$ cat src/rtl/main_fifo_pkg.sv
// Shared types and helpers for the main FIFO pop controller.
// Holds the FSM state encoding, the pause-mode selectors and the VC id width helper.
package main_fifo_pkg;

    typedef enum logic [1:0] {
        IDLE    = 2'd0,
        ACTIVE  = 2'd1,
        BLOCKED = 2'd2
    } state_t;

    localparam int PAUSE_GLOBAL   = 0;
    localparam int PAUSE_PER_DEST = 1;

    // Width of the VC id field; a single channel still needs one bit to address.
    function automatic int vc_id_width(input int num_vc);
        return (num_vc > 1) ? $clog2(num_vc) : 1;
    endfunction

endpackage

$ cat src/rtl/vc_dest_decode.sv
// Combinational destination decode of a main FIFO word.
// Produces the VC id, an out-of-range flag and the one-hot push vector.
module vc_dest_decode
    import main_fifo_pkg::*;
#(
    parameter  int DATA_WIDTH = 6,
    parameter  int NUM_VC     = 2,
    parameter  int VC_SEL_LSB = 4,
    localparam int VCW        = vc_id_width(NUM_VC)
) (
    input  logic [DATA_WIDTH-1:0] word,
    output logic [VCW-1:0]        dest,
    output logic                  bad_dest,
    output logic [NUM_VC-1:0]     onehot
);

    assign dest = word[VC_SEL_LSB +: VCW];

    // Zero-extended compare so the range test also works when NUM_VC fills the field.
    assign bad_dest = {1'b0, dest} >= (VCW + 1)'(NUM_VC);

    assign onehot = bad_dest ? '0 : (NUM_VC'(1) << dest);

endmodule

$ cat src/rtl/main_fifo_pop_ctrl.sv
// Pop controller moving words from the main FIFO into NUM_VC virtual-channel FIFOs,
// with global or per-destination pause, out-of-range drop and stall monitoring.
module main_fifo_pop_ctrl
    import main_fifo_pkg::*;
#(
    parameter int DATA_WIDTH  = 6,
    parameter int NUM_VC      = 2,
    parameter int VC_SEL_LSB  = 4,
    parameter int PAUSE_MODE  = PAUSE_GLOBAL,
    parameter int STALL_W     = 4,
    parameter int STALL_LIMIT = 12
) (
    input  logic                  clk,
    input  logic                  reset,
    input  logic                  main_empty,
    input  logic [DATA_WIDTH-1:0] main_data,
    input  logic [NUM_VC-1:0]     pause_vc,
    output logic                  pop_main,
    output logic [DATA_WIDTH-1:0] data_out,
    output logic                  valid_out,
    output logic [NUM_VC-1:0]     push_vc,
    output logic [1:0]            state,
    output logic [STALL_W-1:0]    stall_count,
    output logic                  stall_flag,
    output logic [7:0]            drop_count
);

    localparam int                 VCW       = vc_id_width(NUM_VC);
    localparam logic [STALL_W-1:0] STALL_MAX = '1;
    localparam logic [STALL_W-1:0] LIMIT     = STALL_W'(STALL_LIMIT);

    logic [VCW-1:0]     dest;
    logic               bad_dest;
    logic [NUM_VC-1:0]  onehot;
    logic               blocked;
    logic               word_ok;
    logic [STALL_W-1:0] stall_next;
    state_t             state_q;
    state_t             state_d;

    vc_dest_decode #(
        .DATA_WIDTH (DATA_WIDTH),
        .NUM_VC     (NUM_VC),
        .VC_SEL_LSB (VC_SEL_LSB)
    ) u_decode (
        .word     (main_data),
        .dest     (dest),
        .bad_dest (bad_dest),
        .onehot   (onehot)
    );

    // An out-of-range id is never held back in per-destination mode, so it drains.
    assign blocked  = (PAUSE_MODE == PAUSE_PER_DEST) ? (!bad_dest && pause_vc[dest])
                                                     : (|pause_vc);
    assign pop_main = !reset && !main_empty && !blocked;
    assign word_ok  = pop_main && !bad_dest;
    assign state    = state_q;

    // NOTE: every always_comb output gets a default first so no path can infer a latch.
    always_comb begin
        state_d = state_q;
        if (main_empty) begin
            state_d = IDLE;
        end else if (blocked) begin
            state_d = BLOCKED;
        end else begin
            state_d = ACTIVE;
        end
    end

    always_comb begin
        stall_next = stall_count;
        if (main_empty || pop_main) begin
            stall_next = '0;
        end else if (stall_count != STALL_MAX) begin
            stall_next = stall_count + 1'b1;
        end
    end

    // NOTE: sequential state uses non-blocking assignments so all registers update together.
    always_ff @(posedge clk) begin
        if (reset) begin
            state_q     <= IDLE;
            data_out    <= '0;
            valid_out   <= 1'b0;
            push_vc     <= '0;
            stall_count <= '0;
            stall_flag  <= 1'b0;
            drop_count  <= '0;
        end else begin
            state_q     <= state_d;
            valid_out   <= word_ok;
            push_vc     <= word_ok ? onehot : '0;
            stall_count <= stall_next;
            // Flag follows the next count so it rises on the same edge the count hits the limit.
            stall_flag  <= (stall_next >= LIMIT);
            if (word_ok) begin
                data_out <= main_data;
            end
            if (pop_main && bad_dest && drop_count != 8'hFF) begin
                drop_count <= drop_count + 8'd1;
            end
        end
    end

endmodule

$ cat config.mk
export PLATFORM = ihp-sg13g2
export DESIGN_NAME = main_fifo_pop_ctrl
export DESIGN_NICKNAME = d
export VERILOG_FILES = /design/src/rtl/main_fifo_pkg.sv /design/src/rtl/vc_dest_decode.sv /design/src/rtl/main_fifo_pop_ctrl.sv
export SDC_FILE = /design/constraint.sdc
export NUM_CORES = 1
export LEC_CHECK = 0
export BUFFER_PORTS_ARGS = -buffer_cell sg13g2_buf_2
export CORE_AREA = 17 17 80 83
export DETAILED_ROUTE_END_ITERATION = 10
export DIE_AREA = 0 0 97 100
export SYNTH_ARGS = -nofsm -noshare
export SYNTH_HDL_FRONTEND = slang
export SYNTH_SLANG_ARGS = --single-unit
$ cat constraint.sdc
create_clock -name clk -period 1.05 [get_ports clk]
set_input_delay 0.21 -clock clk [delete_from_list [all_inputs] [get_ports clk]]
set_output_delay 0.21 -clock clk [all_outputs]
set_load 0.02 [all_outputs]
==> impl_metrics.csv <==
group,metric,value,unit
run_status,status,"finished, final reports clean",
setup_path,arrival,740,ps
timing,setup_ws,95.4,ps
synthesis,yosysWarnings,1,
timing,rsz0062_at_grt,"no",
clock_network,cts_tree,"done",
clock_network,cts_root_buffer,"buf_2",
cells_and_area,seqCellArea,784,um^2
place,place_congestion,0.530,
setup_path,crit_end,"pop_main",
global_route,grt_pass1_wl,3.64,mm
worst_hold_path,hp-class,"in -> reg",
timing,setup_violations,0,
timing,slew_viol_final,0,
timing,fin_crit_sh,0.909,
clock_network,cts-htree-levels,2,
detailed_routing,first_iter_violations,23,
die,fp.dieW,97,um
die,num_tap_cells,0,
detailed_routing,routed_wl,2.25,mm
cells_and_area,synthToLayoutAreaGrowth,30.3,%
clock_network,numCtsBuffers,5,
setup_path,end_kind,"output pin",
detailed_routing,dr.pass1.iters,2,
detailed_routing,drc,0,
die,die-area,9700,um^2
die,rows,16,
place,placed_cells,112,
setup_path,ff2ff_setup_slack,460,ps
clock_network,post-cts-setup-buffer-count,0,
timing,maxSlewHeadroom,0.889,
synthesis,ys_ff_latch,16,
global_route,grt_max_degree,9,
timing,timing.fmax,1.05,GHz
place,post-dp-hpwl,1.84,mm
synthesis,yosysSeqAreaShare,0.623,
clock_network,cts_resized,0,
synthesis,synthCells,68,
detailed_routing,vias,516,
timing,drv_fanout,0,
cells_and_area,instances_no_fill,117,
place,dp_worst_setup_slack,93.5,ps
global_route,grt_pass1_vias,547,
detailed_routing,wl_metal2,1.12,mm
synthesis,avgSynthCellArea,18.5,um^2
setup_path,path_class,"in -> out",
timing,min_period,955,ps
detailed_routing,routed_via_density,4.41,
global_route,antenna_found_initial,0,
cells_and_area,diodes,0,
synthesis,synth_cell_types,18,
pwr,power_density,699,nW/um^2
place,port_buffers,27,
cells_and_area,multi_input_area,332,um^2
pwr,leakagePower,136,nW
synthesis,netlist_area,1260,um^2
cells_and_area,nets,130,
flow_run,max_cap_violations,0,
clock_network,clkSinkCount,16,
die,core,3770,um^2
setup_path,startpoint_type,"input port",
detailed_routing,ant_nets,0,
cells_and_area,fill_cells,254,
global_route,gr-total-overflow,0,
timing,tightest_slew,278,ps
global_route,grtUsageTotal,0.0376,
timing,skew,5.97,ps
clock_network,insertion_delay,180,ps
setup_path,reg2reg_to,"stall_count[2]",
detailed_routing,metal3_length,1.13,mm
clock_network,cts_buffer_depth,2,
timing,finalSetupTns,0,ps
clock_network,cts_hold_buffers,0,
detailed_routing,routedWlPerCell,19.2,um
pwr,vdd_drop_max,0.00443,V
setup_path,cp_max_fo,7,
setup_path,r2r_cells,3,
die,initial_core_util,0.333,
die,ios,36,
setup_path,startpoint,"main_empty",
cells_and_area,drive_gt1_frac,0.291,
setup_path,r2r-start,"stall_count[0]",
setup_path,required,840,ps
clock_network,clk_pin_slew,50,ps
timing,hold_viol,0,
detailed_routing,routed-wl-metal4,0,um
pwr,power.total,0.00114,W
die,die_h,100,um
cells_and_area,final_util,0.434,
worst min-delay path by stage:
stage	slack, ps	start	cells past startpoint	to
2_1_floorplan	260	main_data[4]	1	push_vc[0]
3_3_place_gp	290	data_out[0]	2	data_out[0]
3_5_place_dp	290	data_out[2]	2	data_out[2]
4_1_cts	140	main_data[4]	2	push_vc[0]
5_1_grt	130	main_data[4]	2	push_vc[0]
6_report	150	main_data[4]	2	push_vc[0]
flip-flops by register name, summed over array words and instances (netlist names):
signal       count
data_out         6
push_vc          2
stall_count      4
stall_flag       1
state            2
valid_out        1
routing by layer:
metal	share of wire	GRT usage	vias up
Metal2	0.50	0.0863	215
Metal5	0	0	-
Metal3	0.50	0.0665	0
Metal4	0	0	0
Metal1	-	-	301
area by class of cell:
type,instances,share of cell area
flip-flops and latches,16,0.478
inverters,4,0.0133
clock buffers,5,0.0277
multi-input cells,36,0.203
repair buffers,32,0.172
tie cells,24,0.106
cells by family after synthesis:
group                  count (synthesis)  share of synthesized area
AOI/OAI and AO/OA                     10                     0.0722
buffers and inverters                 14                      0.101
DFF                                   16                      0.623
other                                  2                     0.0115
and+or+nand+nor                       26                      0.192
cells in the mapped netlist, drive strengths merged:
| library cell | n | area [um^2] |
|---|---|---|
| dfrbpq | 16 | 784 |
| nor3 | 5 | 45.4 |
| tiehi | 1 | 7.26 |
| nand2 | 6 | 43.5 |
| inv | 4 | 21.8 |
| tielo | 1 | 7.26 |
| and2 | 1 | 9.07 |
| or2 | 1 | 9.07 |
| buf | 10 | 105 |
| nor2 | 2 | 14.5 |
| nand3 | 2 | 18.1 |
| o21ai | 6 | 54.4 |
| nor2b | 1 | 12.7 |
| a21oi | 4 | 36.3 |
| nor4 | 3 | 43.5 |
| nand2b | 5 | 45.4 |
cells in the final DEF, fill, tap and decap left out, drive strengths merged:
cell type  synthesis  layout
a21oi              4       4
and2               1       1
buf               10      37
dfrbpq            16      16
inv                4       4
nand2              6       6
nand2b             5       5
nand3              2       2
nor2               2       2
nor2b              1       1
nor3               5       5
nor4               3       3
o21ai              6       6
or2                1       1
tiehi              1      16
tielo              1       8
power by group:
part | total, W | internal (W) | switching (W)
Sequential | 0.000846 | 0.000840 | 0.00000574
Clock | 0.000222 | 0.0000941 | 0.000128
Combinational | 0.0000770 | 0.0000279 | 0.0000491
Total | 0.00114 | 0.000962 | 0.000183
critical path: stages:
cell and delay, ps:
buf_2 80, nor4_2 150, buf_1 170, buf_2 140
through the flow:
stage               area [um^2]  hold slack (ps)
CTS                        1640              139
global route               1640              128
detailed placement         1590              294
floorplan                  1420              260
finish                     1640              148
global placement           1590              292
(Power assumes the default switching activity.)
